--- config.mk ---
export PLATFORM = asap7
export DESIGN_NAME = serial_record_loader
export DESIGN_NICKNAME = d
export VERILOG_FILES = /design/src/rtl/serial_record_loader.sv
export SDC_FILE = /design/constraint.sdc
export NUM_CORES = 1
export LEC_CHECK = 0
export ABC_AREA = 1
export BUFFER_PORTS_ARGS = -buffer_cell BUFx2_ASAP7_75t_R
export CORE_MARGIN = 1
export CORE_UTILIZATION = 24
export CORNER = BC
export CTS_BUF_LIST = BUFx8_ASAP7_75t_R
export DETAILED_ROUTE_END_ITERATION = 16
export PLACE_DENSITY = 0.44
export SYNTH_ARGS = -nofsm -noshare
export SYNTH_HDL_FRONTEND = slang
export SYNTH_SLANG_ARGS = --single-unit
export TNS_END_PERCENT = 1
--- constraint.sdc ---
# times in ps, capacitances in fF
create_clock -name CLK -period 585 [get_ports CLK]
set_clock_uncertainty 5 [all_clocks]
set_input_delay 58.5 -clock CLK [delete_from_list [all_inputs] [get_ports CLK]]
set_output_delay 58.5 -clock CLK [all_outputs]
set_load 1 [all_outputs]
--- src/rtl/serial_record_loader.sv ---
// -----------------------------------------------------------------------------
// serial_record_loader
//
// Serial-to-parallel front end for the regression core. A LANES-wide serial
// stream is deserialised into WORD_W-bit words. Groups of (feat_l+1) words
// form one record, which is written to the dataset RAM in a single wide write.
//
// Handshake: s_en is a valid-only qualifier. In LOAD every cycle with s_en=1
// consumes one LANES-bit group; there is no ready/back-pressure. wr_en is a
// one-cycle valid with no ready, so the RAM must accept every write. start is
// a one-cycle request that is accepted only in IDLE or DONE.
//
// Ports:
//   CLK, RST     clock, synchronous active-high reset
//   start        load request (honoured in IDLE/DONE)
//   feat         feature count, latched on an accepted start (clamped)
//   data_points  index of the last record, latched on an accepted start
//   s_en, S      serial lane group valid / lane data (lane k = group bit k)
//   wr_en        one-cycle record write strobe
//   wr_addr      record index of the write
//   wr_data      record; slot n at [n*WORD_W +: WORD_W]
//   busy         high in LOAD
//   done_        high in DONE (sticky until the next accepted start)
//   cfg_err      latched feat exceeded MAX_FEATURES
//   state_dbg    current FSM state (0 IDLE, 1 LOAD, 2 DONE)
// -----------------------------------------------------------------------------
module serial_record_loader #(
    parameter int WORD_W       = 16,
    parameter int MAX_FEATURES = 15,
    parameter int ADDR_WIDTH   = 12,
    parameter int LANES        = 1,
    parameter int MSB_FIRST    = 0
) (
    input  logic                                CLK,
    input  logic                                RST,
    input  logic                                start,
    input  logic [3:0]                          feat,
    input  logic [ADDR_WIDTH-1:0]               data_points,
    input  logic                                s_en,
    input  logic [LANES-1:0]                    S,
    output logic                                wr_en,
    output logic [ADDR_WIDTH-1:0]               wr_addr,
    output logic [WORD_W*(MAX_FEATURES+1)-1:0]  wr_data,
    output logic                                busy,
    output logic                                done_,
    output logic                                cfg_err,
    output logic [1:0]                          state_dbg
);

    localparam int SLOTS = MAX_FEATURES + 1;
    localparam int REC_W = WORD_W * SLOTS;
    localparam int BW    = $clog2(WORD_W + 1);
    localparam int IW    = (WORD_W > 1) ? $clog2(WORD_W) : 1;

    localparam logic [BW-1:0] LAST_CNT = BW'(WORD_W - LANES);
    localparam logic [BW-1:0] STEP     = BW'(LANES);
    localparam logic [3:0]    MAX_F    = 4'(MAX_FEATURES);

    typedef enum logic [1:0] {
        IDLE = 2'd0,
        LOAD = 2'd1,
        DONE = 2'd2
    } state_t;

    state_t state_q, state_d;

    logic [3:0]            feat_l_q;
    logic [ADDR_WIDTH-1:0] dp_l_q;
    logic                  cfg_err_q;
    logic [BW-1:0]         bitcnt_q;
    logic [3:0]            slot_q;
    logic [ADDR_WIDTH-1:0] rec_addr_q;
    logic [WORD_W-1:0]     word_q;
    logic [REC_W-1:0]      rec_q;
    logic                  wr_en_q;
    logic [ADDR_WIDTH-1:0] wr_addr_q;
    logic [REC_W-1:0]      wr_data_q;

    logic                  start_ok;
    logic                  take;
    logic                  word_last;
    logic                  rec_last;
    logic                  load_end;
    logic                  feat_over;
    logic [3:0]            feat_clamped;
    logic [WORD_W-1:0]     word_next;
    logic [REC_W-1:0]      rec_next;
    logic [BW-1:0]         pos;

    assign start_ok     = start && (state_q != LOAD);
    assign take         = (state_q == LOAD) && s_en;
    assign word_last    = take && (bitcnt_q == LAST_CNT);
    assign rec_last     = word_last && (slot_q == 4'd0);
    assign load_end     = rec_last && (rec_addr_q == dp_l_q);
    assign feat_over    = (int'(feat) > MAX_FEATURES);
    assign feat_clamped = feat_over ? MAX_F : feat;

    // Current word with this cycle's lane group merged in. In MSB-first mode
    // the word is filled from the top bit downwards.
    always_comb begin
        word_next = word_q;
        pos       = '0;
        for (int k = 0; k < LANES; k++) begin
            pos = bitcnt_q + BW'(k);
            if (MSB_FIRST != 0) begin
                pos = BW'(WORD_W - 1) - pos;
            end
            word_next[pos[IW-1:0]] = S[k];
        end
    end

    // Record with the just-completed word placed in the current slot. Slots
    // count down from feat_l to 0, so the first word lands in the top slot.
    always_comb begin
        rec_next = rec_q;
        for (int n = 0; n < SLOTS; n++) begin
            if (slot_q == 4'(n)) begin
                rec_next[n*WORD_W +: WORD_W] = word_next;
            end
        end
    end

    // FSM next state
    always_comb begin
        state_d = state_q;
        case (state_q)
            IDLE:    if (start_ok) state_d = LOAD;
            LOAD:    if (load_end) state_d = DONE;
            DONE:    if (start_ok) state_d = LOAD;
            default: state_d = IDLE;
        endcase
    end

    always_ff @(posedge CLK) begin
        if (RST) begin
            state_q <= IDLE;
        end else begin
            state_q <= state_d;
        end
    end

    // Datapath. The write registers are loaded on the edge that samples the
    // last bit of a record, giving a one-cycle latency; the accumulator is
    // cleared on the same edge so the next record can start immediately.
    always_ff @(posedge CLK) begin
        if (RST) begin
            feat_l_q   <= '0;
            dp_l_q     <= '0;
            cfg_err_q  <= 1'b0;
            bitcnt_q   <= '0;
            slot_q     <= '0;
            rec_addr_q <= '0;
            word_q     <= '0;
            rec_q      <= '0;
            wr_en_q    <= 1'b0;
            wr_addr_q  <= '0;
            wr_data_q  <= '0;
        end else begin
            wr_en_q <= 1'b0;
            if (start_ok) begin
                feat_l_q   <= feat_clamped;
                cfg_err_q  <= feat_over;
                dp_l_q     <= data_points;
                bitcnt_q   <= '0;
                slot_q     <= feat_clamped;
                rec_addr_q <= '0;
                word_q     <= '0;
                rec_q      <= '0;
            end else if (take) begin
                if (word_last) begin
                    word_q   <= '0;
                    bitcnt_q <= '0;
                    if (rec_last) begin
                        wr_en_q    <= 1'b1;
                        wr_addr_q  <= rec_addr_q;
                        wr_data_q  <= rec_next;
                        rec_q      <= '0;
                        slot_q     <= feat_l_q;
                        rec_addr_q <= rec_addr_q + ADDR_WIDTH'(1);
                    end else begin
                        rec_q  <= rec_next;
                        slot_q <= slot_q - 4'd1;
                    end
                end else begin
                    word_q   <= word_next;
                    bitcnt_q <= bitcnt_q + STEP;
                end
            end
        end
    end

    assign wr_en     = wr_en_q;
    assign wr_addr   = wr_addr_q;
    assign wr_data   = wr_data_q;
    assign busy      = (state_q == LOAD);
    assign done_     = (state_q == DONE);
    assign cfg_err   = cfg_err_q;
    assign state_dbg = state_q;

endmodule

==> summary.txt, run 1 <==
Routing
  – Via count: 26,717
  – Drt wl/cell: 2.851 um
  – Pre-Repair DR Iteration Count: 4
  – WL final: 10,830 um
  – First DRT Iteration DRCs: 336
  – Residual DRC: 0
  – Vias per cell: 7.033
  – Antenna viol nets, final: 0

Min path
  – Worst hold-check path type: input pin to flop
  – Hold depth: 3
  – Hold worst-path end: dp_l_q[0]$_SDFFE_PP0P_
  – Beginning of the worst hold path: data_points[0]

Critical path
  – Reg-to-Reg End: wr_data[100]$_SDFFE_PP0P_
  – Crit-path max FO: 78
  – Critical path class: flop to flop
  – Register-to-Register Path Depth: 6
  – Critical Path AT: 442 ps
  – CP Launch Type: flop
  – CP endpoint kind: flop
  – FF-to-FF Start: bitcnt_q[1]$_SDFFE_PP0P_
  – R2R Setup Slk: 205 ps
  – Req. time, crit path: 647 ps

Final layout
  – Nets: 3,393
  – Number of diodes: 0
  – Layout overhead on the synthesized area: 9.064%
  – Share of post-route cells with drive strength above 1: 0.3848

Timing
  – FMAX: 2631 MHz
  – Slew HR: 0.09050
  – Minimum clock period: 380.0 ps
  – RSZ-0062 raised after global routing: false
  – Period utilization: 0.6497
  – Least-Margin Pin Slew: 291.0 ps
  – Fin. Hold Viols: 0
  – TNS Setup: 0 ps
  – Finish-stage setup viols: 0
  – Final Max Tran Viols: 0

Clock tree
  – CTS sink count: 564
  – Cts hold-fix bufs: 25
  – CTS tree: built
  – Clock Tree Buf Depth: 3
  – Post-CTS setup buffers: 0
  – Clock input transition at the sequential cells of the worst setup and hold paths: 12 ps
  – H-tree depth: 3
  – Clock root buffer: BUFx8
  – Post_cts resized: 0
  – Clk Latency, worst-skew pair: 73 ps
  – CTS Buf Count: 75

Synth
  – Post-synth net total: 3,211
  – Simple-gate share of the synthesized area: 0.1980
  – Ys flop type: DFFHQNx1
  – Post-synth cell types: 36
  – Post-synth ARST share: 0
  – Adder-Cell Fraction of Synth Area: 0
  – Compound-Gate Fraction of Synth Area: 0.2949
  – Largest family of logic cells by synthesized area: compound AO/OA/AOI/OAI gates
  – Yosys reg bits: 564
  – Mapped Avg Cell Area: 0.1253 um2
  – Most frequent cell after synthesis: DFFHQNx1
  – Synthesized cell area: 399.7 um2
  – Sequential-to-total area share from yosys stat: 0.4115
  – Synth top area share: 0.4115
  – Synth top area cells: DFFHQNx1, OA21x2, AOI21x1, NOR2x1, AO21x1
  – Mapped Cells: 3,190
  – Synth warnings: 1
  – Top cells by count, synth: DFFHQNx1, OA21x2, INVx1
  – Synthesized-area fraction occupied by xor and xnor cells: 0.005617
  – Synth area leader: DFFHQNx1

Floorplanning
  – Rows: 150
  – Num ports: 295
  – Core footprint: 1651 um2
  – Chip height: 42.81 um
  – Die Area: 1833 um2
  – Initial Utilization: 0.2421
  – Die Span X: 42.81 um

Global route
  – All-Layer GR Usage: 0.06957
  – Largest net degree at the start of global routing: 99
  – First-pass GRT wire length: 15,520 um
  – Global route total overflow: 0
  – Vias in the first global route: 24,150

Place
  – GPL Wtd Cong: 0.5295
  – Port Buffer Count: 293
  – Dpl hpwl: 6703 um

Power
  – VDD IR max: 2.023 mV
  – Cell Pwr Density: 6646 nW/um2
  – Leak Pwr: 310.7 nW
  – Power, Total: 2.897 mW

Run
  – Max-Cap Viols: 0

Status
  – Outcome: finished, final reports clean
cells by family after synthesis:
group,Yosys count
AND/OR/NAND/NOR,886
XOR/XNOR,14
buffers and inverters,590
flip-flops,564
other,1
AO/OA/AOI/OAI,1135
layout by cell type (no fill, tap or decap), drive strengths merged, types with 12 or more instances in the layout:
cell	instances
OR2	241
NOR2	303
AO22	19
DFFHQN	564
BUF	456
AND2	67
OA21	504
OA211	14
INV	367
AND3	12
AOI21	297
AO21	260
XOR2	12
NAND2	249
OAI21	39
layout make-up:
cell class	count	area, um2
clock buffers	95	16.62
clock inverters	33	1.662
fillers	7454	1215
inverters	334	14.76
multi-input cells	2035	199.4
flip-flops and latches	564	164.5
well taps	376	10.96
tie cells	1	0.04374
repair buffers	361	28.05
report_power, final:
part           internal (mW)  switching (mW)  total, mW
sequential              1.46         0.00446       1.47
clock                  0.744           0.574       1.32
combinational         0.0315          0.0800      0.112
per-layer routing:
layer | global-route usage | vias to the layer above | routed length (um)
M2 | 0.1717 | 14961 | 4932
M7 | 0 | - | 0
M6 | 0 | 0 | 0
M3 | 0.1363 | 914 | 5102
M1 | - | 10590 | -
M5 | 0.01482 | 0 | 260
M4 | 0.01612 | 252 | 534
stage by stage:
stage	hold slack, ps	cells	utilization	instance area (um2)	worst slack, ps
global placement	31.30	3645	0.2516	415.5	220.6
CTS	0.03581	3798	0.2638	435.6	218.5
finish	12.86	3799	0.2640	435.9	205.0
global route	2.754	3799	0.2640	435.9	190.9
floorplan	30.13	3190	-	399.7	364.4
detailed placement	31.40	3645	0.2516	415.5	215.2
sequential cells by signal (all words and copies together) (netlist names):
signal / cells
word_q: 16
slot_q: 4
rec_q: 240
bitcnt_q: 5
state_dbg: 2
rec_addr_q: 12
feat_l_q: 4
dp_l_q: 12
wr_addr: 12
wr_en: 1
wr_data: 256
worst max path at each step:
stage / cells past startpoint / endpoint / start / slack (ps)
6_report: 6 / wr_data[100]$_SDFFE_PP0P_ / bitcnt_q[1]$_SDFFE_PP0P_ / 205
5_1_grt: 6 / wr_data[99]$_SDFFE_PP0P_ / bitcnt_q[1]$_SDFFE_PP0P_ / 191
4_1_cts: 7 / wr_data[13]$_SDFFE_PP0P_ / bitcnt_q[1]$_SDFFE_PP0P_ / 219
3_5_place_dp: 7 / wr_data[13]$_SDFFE_PP0P_ / s_en / 215
3_3_place_gp: 6 / wr_data[221]$_SDFFE_PP0P_ / s_en / 221
2_1_floorplan: 7 / wr_addr[0]$_SDFFE_PP0P_ / bitcnt_q[2]$_SDFFE_PP0P_ / 364
critical path: stages, from the launching register on:
cell and delay [ps]:
DFFHQNx1 49, NOR2x1 43, NAND3x2 34, NOR3x2 45
BUFx6f 33, OA21x2 45, OA21x2 14
(Power assumes the default switching activity.)
==> inputs of run 2 (changes only) <==
--- a/config.mk
+++ b/config.mk
@@ -12,7 +12,7 @@
 export CORNER = BC
 export CTS_BUF_LIST = BUFx8_ASAP7_75t_R
 export DETAILED_ROUTE_END_ITERATION = 16
-export PLACE_DENSITY = 0.44
+export PLACE_DENSITY = 0.46
 export SYNTH_ARGS = -nofsm -noshare
 export SYNTH_HDL_FRONTEND = slang
 export SYNTH_SLANG_ARGS = --single-unit
==> constraint.sdc (replaced) <==
# times in ps, capacitances in fF
create_clock -name CLK -period 330 [get_ports CLK]
set_clock_uncertainty 5 [all_clocks]
set_input_delay 33 -clock CLK [delete_from_list [all_inputs] [get_ports CLK]]
set_output_delay 33 -clock CLK [all_outputs]
set_load 1 [all_outputs]
==> run 2 against run 1 <==
Wire length rose by 2.5%. Combinational power rose by 91%. Utilization is 0.49 points higher. Worst setup slack lost 170 ps. Final area rose by 1.9%. Critical path depth rose by 1. Die area did not move. Global-route usage rose by 0.10 points. Critical path type unchanged. Largest cell class unchanged. Largest power group unchanged.
==> summary.txt, run 2 (synthesis gave the netlist of run 1 again) <==
Run
  – Max-Cap Viols: 0 (unchanged)

Final layout
  – Most frequent cells in the layout: DFFHQNx1, OA21x2, INVx1, BUFx2, NOR2x1 (was DFFHQNx1, OA21x2, INVx1)
  – Final core utilization: 0.2690 (was 0.2640)
  – Register area: 164.5 um2 (unchanged)
  – Final std cells w/o fill: 3,888 (was 3,799)
  – Area of the multi-input gates: 199.4 um2 (unchanged)
  – Layout overhead on the synthesized area: 11.10% (was 9.064%)
  – Nets: 3,483 (was 3,393)
  – Number of diodes: 0 (unchanged)
  – Share of post-route cells with drive strength above 1: 0.4018 (was 0.3848)
  – Commonest non-fill, non-tap cell in the layout: DFFHQNx1 (unchanged)
  – Max reg flops: 256 (unchanged)
  – Filler instances: 7,565 (was 7,454)

Power
  – Sw Pwr: 1.182 mW (was 0.6588 mW)
  – Switching Share: 0.2289 (was 0.2274)
  – VDD IR max: 2.931 mV (was 2.023 mV)
  – Combinational fraction of design power: 0.042 (was 0.039)
  – Sequential share of power: 0.504 (was 0.506)
  – Leak Pwr: 319.9 nW (was 310.7 nW)
  – Cell Pwr Density: 11,630 nW/um2 (was 6646 nW/um2)
  – Pint: 3.982 mW (was 2.238 mW)
  – Clock power frac: 0.455 (about the same)
  – Power, Total: 5.164 mW (was 2.897 mW)

Global route
  – Global route total overflow: 0 (unchanged)
  – Largest net degree at the start of global routing: 69 (was 99)
  – All-Layer GR Usage: 0.07061 (was 0.06957)
  – Vias in the first global route: 24,170 (was 24,150)
  – First-pass GRT wire length: 15,740 um (was 15,520 um)

Critical path
  – Register-to-Register Path Depth: 7 (was 6)
  – Crit. Startpoint: bitcnt_q[1]$_SDFFE_PP0P_ (unchanged)
  – Critical Path AT: 353 ps (was 442 ps)
  – Crit-path max FO: 57 (was 78)
  – Req. time, crit path: 393 ps (was 647 ps)
  – R2R Setup Slk: 40 ps (was 205 ps)
  – Critical path class: flop to flop (unchanged)
  – WP depth: 7 (was 6)
  – CP bufs+invs: 2 (was 1)
  – FF-to-FF Start: bitcnt_q[1]$_SDFFE_PP0P_ (unchanged)
  – CP Launch Type: flop (unchanged)
  – Crit-path cells: NOR2x1, NAND3x2, NOR3x2, BUFx6f, BUFx6f, OA21x2, OA21x2 (was NOR2x1, NAND3x2, NOR3x2, BUFx6f, OA21x2, OA21x2)
  – Critical-path top delay cell: DFFHQNx1 (unchanged)
  – CP top delay family: simple AND/OR/NAND/NOR gates (unchanged)
  – CP endpoint kind: flop (unchanged)
  – Reg-to-Reg End: wr_data[85]$_SDFFE_PP0P_ (was wr_data[100]$_SDFFE_PP0P_)
  – Crit path capture: wr_data[85]$_SDFFE_PP0P_ (was wr_data[100]$_SDFFE_PP0P_)
  – CP peak stage delay: 49 ps (about the same)

Clock tree
  – CTS Buf Count: 77 (was 75)
  – Clock root buffer: BUFx8 (unchanged)
  – Post-CTS setup buffers: 0 (unchanged)
  – Clk Latency, worst-skew pair: 73 ps (about the same)
  – Clock input transition at the sequential cells of the worst setup and hold paths: 11 ps (was 12 ps)
  – Clock Tree Buf Depth: 3 (unchanged)
  – CTS sink count: 564 (unchanged)
  – CTS tree: built (unchanged)
  – H-tree depth: 3 (unchanged)

Timing
  – Finish-stage setup viols: 0 (unchanged)
  – Slew HR: 0.3996 (was 0.09050)
  – Period utilization: 0.8793 (was 0.6497)
  – Minimum clock period: 290.2 ps (was 380.0 ps)
  – RSZ-0062 raised after global routing: false (unchanged)
  – Worst hold slack: 12.11 ps (was 12.86 ps)
  – Fin. Hold Viols: 0 (unchanged)
  – Least-Margin Pin Slew: 192.1 ps (was 291.0 ps)
  – TNS Setup: 0 ps (unchanged)
  – Final Max Tran Viols: 0 (unchanged)
  – FMAX: 3446 MHz (was 2631 MHz)

Routing
  – Vias per cell: 7.076 (was 7.033)
  – Drt wl/cell: 2.855 um (was 2.851 um)
  – WL final: 11,100 um (was 10,830 um)
  – Residual DRC: 0 (unchanged)
  – First DRT Iteration DRCs: 400 (was 336)
  – Pre-Repair DR Iteration Count: 4 (unchanged)
  – Antenna viol nets, final: 0 (unchanged)
  – Via count: 27,513 (was 26,717)

Floorplanning
  – Core footprint: 1651 um2 (unchanged)
  – Rows: 150 (unchanged)
  – Chip height: 42.81 um (unchanged)
  – Die Span X: 42.81 um (unchanged)
  – Initial Utilization: 0.2421 (unchanged)
  – Num ports: 295 (unchanged)
  – Die Area: 1833 um2 (unchanged)

Place
  – Port Buffer Count: 293 (unchanged)
  – Placed insts: 3,699 (was 3,645)
  – Dpl hpwl: 7222 um (was 6703 um)
  – GPL Wtd Cong: 0.5272 (was 0.5295)

Min path
  – Worst hold-check path type: input pin to flop (unchanged)

Status
  – Outcome: finished, final reports clean (unchanged)
run 2: routing by layer:
metal	up-vias	wire length [um]	GRT usage
M1	10768	-	-
M2	15444	5080	0.1764
M3	1020	5085	0.1346
M4	277	625	0.01882
M5	4	309	0.01497
M6	0	0	0
M7	-	0	0
run 2: power groups by stage:
stage,clock [mW],sequential [mW],combinational [mW]
after global placement,0,2.68,0.201
final,2.35,2.60,0.214
after detailed placement,0,2.68,0.201
after CTS,2.40,2.60,0.219
after global routing,2.50,2.60,0.227
after floorplan,0,2.68,0.171
run 2: worst min path at each step:
stage | from | endpoint | depth (start not counted)
floorplan | wr_addr[4]$_SDFFE_PP0P_ | wr_addr[4]$_SDFFE_PP0P_ | 1
global placement | wr_addr[6]$_SDFFE_PP0P_ | wr_addr[6]$_SDFFE_PP0P_ | 1
detailed placement | wr_addr[5]$_SDFFE_PP0P_ | wr_addr[5]$_SDFFE_PP0P_ | 1
CTS | data_points[3] | dp_l_q[3]$_SDFFE_PP0P_ | 5
global route | data_points[6] | dp_l_q[6]$_SDFFE_PP0P_ | 5
finish | data_points[6] | dp_l_q[6]$_SDFFE_PP0P_ | 5
run 2: per-stage QoR:
step                instance area (um2)  setup WS [ps]
detailed placement                421.3          53.29
global route                      444.1          31.04
finish                            444.1          39.83
CTS                               444.1          56.81
global placement                  421.3          54.90
floorplan                         399.7          109.4
run 2: timing repair:
| item | CTS | global route |
|---|---|---|
| resized for setup | 0 | 0 |
| setup endpoints to repair | 0 | 0 |
| hold buffers | 60 | 0 |
| hold endpoints to repair | 25 | 0 |
run 2: worst reg2reg max path, delay by kind of cell, from the launching register on:
family / cells / stage delay, ps
buffers and inverters: 2 / 55
AND/OR/NAND/NOR: 3 / 81
flip-flops: 1 / 49
AO/OA/AOI/OAI: 2 / 96
run 2: final cells by class:
cell class / instances / share of cell area
repair buffers: 449 / 0.08119
multi-input cells: 2035 / 0.4490
well taps: 376 / 0.02469
clock inverters: 34 / 0.004038
inverters: 334 / 0.03326
tie cells: 1 / 0.00009849
clock buffers: 95 / 0.03743
flip-flops and latches: 564 / 0.3703
==> inputs of run 3 (changes only) <==
--- a/config.mk
+++ b/config.mk
@@ -7,6 +7,7 @@
 export LEC_CHECK = 0
 export ABC_AREA = 1
 export BUFFER_PORTS_ARGS = -buffer_cell BUFx2_ASAP7_75t_R
+export CORE_ASPECT_RATIO = 0.8
 export CORE_MARGIN = 1
 export CORE_UTILIZATION = 24
 export CORNER = BC
==> run 3 against run 2 <==
Maximum frequency is 7.9% lower. Clock-buffer cell count decreased by 10. Wire length is 1.7% lower. Largest power group unchanged. Global-route usage hardly changed. Register-to-register slack got worse by 25 ps. Sequential power barely moved. Via count decreased by 0.64%. Utilization decreased by 0.078 points. Clock power is 6% lower. Combinational power grew 2%. Worst setup slack worse by 25 ps. Critical path depth did not move.
==> summary.txt, run 3 (synthesis gave the netlist of run 1 again) <==
Clock tree
  – Clock root buffer: BUFx8 (unchanged)
  – H-tree depth: 3 (unchanged)
  – Post-CTS setup buffers: 0 (unchanged)
  – CTS tree: built (unchanged)
  – Post_cts resized: 0 (unchanged)
  – CTS sink count: 564 (unchanged)
  – Clock input transition at the sequential cells of the worst setup and hold paths: 12 ps (was 11 ps)
  – Clk Latency, worst-skew pair: 76 ps (was 73 ps)
  – Cts hold-fix bufs: 66 (was 60)
  – Clock Tree Buf Depth: 3 (unchanged)
  – CTS Buf Count: 74 (was 77)

Power
  – Leak Pwr: 319.2 nW (was 319.9 nW)
  – Power, Total: 5.043 mW (was 5.164 mW)
  – Cell Pwr Density: 11,400 nW/um2 (was 11,630 nW/um2)
  – VDD IR max: 3.591 mV (was 2.931 mV)

Routing
  – Antenna viol nets, final: 0 (unchanged)
  – Vias per cell: 7.108 (was 7.076)
  – Via count: 27,336 (was 27,513)
  – WL final: 10,910 um (was 11,100 um)
  – First DRT Iteration DRCs: 388 (was 400)
  – Drt wl/cell: 2.836 um (was 2.855 um)
  – M2 Wirelength: 4934 um (was 5080 um)
  – Routed wl M3: 5057 um (was 5085 um)
  – Residual DRC: 0 (unchanged)
  – WL M4: 564 um (was 625 um)
  – Pre-Repair DR Iteration Count: 4 (unchanged)

Final layout
  – Max reg flops: 256 (unchanged)
  – Layout overhead on the synthesized area: 10.63% (was 11.10%)
  – Commonest non-fill, non-tap cell in the layout: DFFHQNx1 (unchanged)
  – Number of diodes: 0 (unchanged)
  – Filler instances: 7,417 (was 7,565)
  – Most frequent cells in the layout: DFFHQNx1, OA21x2, BUFx2 (was DFFHQNx1, OA21x2, INVx1, BUFx2, NOR2x1)
  – Share of post-route cells with drive strength above 1: 0.4020 (was 0.4018)
  – Nets: 3,485 (was 3,483)

Timing
  – FMAX: 3175 MHz (was 3446 MHz)
  – Minimum clock period: 314.9 ps (was 290.2 ps)
  – Final Max Tran Viols: 0 (unchanged)
  – Slew HR: 0.2449 (was 0.3996)
  – TNS Setup: 0 ps (unchanged)
  – RSZ-0062 raised after global routing: false (unchanged)
  – Finish-stage setup viols: 0 (unchanged)
  – Fin. Hold Viols: 0 (unchanged)
  – Period utilization: 0.9544 (was 0.8793)
  – Least-Margin Pin Slew: 241.6 ps (was 192.1 ps)

Critical path
  – Register-to-Register Path Depth: 7 (unchanged)
  – Crit-path max FO: 50 (was 57)
  – Critical Path AT: 377 ps (was 353 ps)
  – R2R Setup Slk: 15 ps (was 40 ps)
  – Reg-to-Reg End: rec_q[70]$_SDFFE_PP0P_ (was wr_data[85]$_SDFFE_PP0P_)
  – CP Launch Type: flop (unchanged)
  – Req. time, crit path: 392 ps (was 393 ps)
  – FF-to-FF Start: bitcnt_q[1]$_SDFFE_PP0P_ (unchanged)
  – Critical path class: flop to flop (unchanged)
  – CP endpoint kind: flop (unchanged)

Global route
  – Global route total overflow: 0 (unchanged)
  – First-pass GRT wire length: 15,570 um (was 15,740 um)
  – Largest net degree at the start of global routing: 77 (was 69)
  – Vias in the first global route: 24,574 (was 24,170)
  – All-Layer GR Usage: 0.07030 (was 0.07061)

Min path
  – Hold depth: 5 (unchanged)
  – Hold worst-path end: dp_l_q[9]$_SDFFE_PP0P_ (was dp_l_q[6]$_SDFFE_PP0P_)
  – Beginning of the worst hold path: data_points[9] (was data_points[6])
  – Worst hold-check path type: input pin to flop (unchanged)

Run
  – Max-Cap Viols: 0 (unchanged)

Place
  – GPL Wtd Cong: 0.5432 (was 0.5272)
  – Dpl hpwl: 7207 um (was 7222 um)
  – Port Buffer Count: 293 (unchanged)

Floorplanning
  – Core footprint: 1649 um2 (was 1651 um2)
  – Die Area: 1834 um2 (was 1833 um2)
  – Chip height: 38.50 um (was 42.81 um)
  – Num ports: 295 (unchanged)
  – Die Span X: 47.63 um (was 42.81 um)
  – Rows: 134 (was 150)
  – Initial Utilization: 0.2424 (was 0.2421)

Status
  – Outcome: finished, final reports clean (unchanged)
[run 3: cell types whose count changed in the layout (fill, tap and decap cells not counted), sizes merged]
cell / previous run / this run
INV: 368 / 371
BUF: 544 / 539
[run 3: area by class of cell]
class / instances / area, um2 / area share
Multi-Input combinational cell: 2035 / 199.4 / 0.4509
Sequential cell: 564 / 164.5 / 0.3719
Timing Repair Buffer: 454 / 36.70 / 0.08299
Clock buffer: 85 / 14.87 / 0.03363
Inverter: 334 / 14.76 / 0.03337
Tap cell: 336 / 9.798 / 0.02216
Clock inverter: 37 / 2.187 / 0.004946
Tie cell: 1 / 0.04374 / 0.00009892
[run 3: layer usage]
metal  global-route usage  part of all wire
M5                0.01610             0.032
M7                      0                 0
M4                0.01909             0.052
M3                 0.1365              0.46
M2                 0.1713              0.45
M6                      0                 0
[run 3: worst max path at each step]
stage / from / end / slack (ps) / cells after the start
3_5_place_dp: bitcnt_q[1]$_SDFFE_PP0P_ / rec_q[70]$_SDFFE_PP0P_ / 40 / 7
6_report: bitcnt_q[1]$_SDFFE_PP0P_ / rec_q[70]$_SDFFE_PP0P_ / 15 / 7
2_1_floorplan: bitcnt_q[2]$_SDFFE_PP0P_ / wr_addr[0]$_SDFFE_PP0P_ / 109 / 7
3_3_place_gp: bitcnt_q[1]$_SDFFE_PP0P_ / rec_q[69]$_SDFFE_PP0P_ / 43 / 7
4_1_cts: bitcnt_q[1]$_SDFFE_PP0P_ / rec_q[70]$_SDFFE_PP0P_ / 40 / 7
5_1_grt: bitcnt_q[1]$_SDFFE_PP0P_ / wr_data[79]$_SDFFE_PP0P_ / 10 / 6
[run 3: report_power, final]
group,switching (mW),internal (mW),total (mW)
clock network,1.03,1.20,2.22
registers,0.00771,2.59,2.60
logic,0.148,0.0703,0.218
total,1.18,3.86,5.04
[run 3: critical path, stage by stage, from the launching register on]
cell      delay [ps]
DFFHQNx1          49
NOR2x1            42
NAND3x2           33
NOR2x2            22
AND2x6            37
BUFx6f            31
NAND2x1           32
AOI21x1            9
[run 3: stage by stage]
step	util	instances	hold WS [ps]	setup slack, ps	instance area [um2]
3_3_place_gp	0.2549	3658	31.21	43.21	420.3
5_1_grt	0.2682	3846	4.620	10.41	442.2
4_1_cts	0.2682	3846	1.856	40.21	442.2
3_5_place_dp	0.2549	3658	31.40	40.17	420.3
2_1_floorplan	-	3190	30.13	109.4	399.7
6_report	0.2682	3846	14.66	15.05	442.2
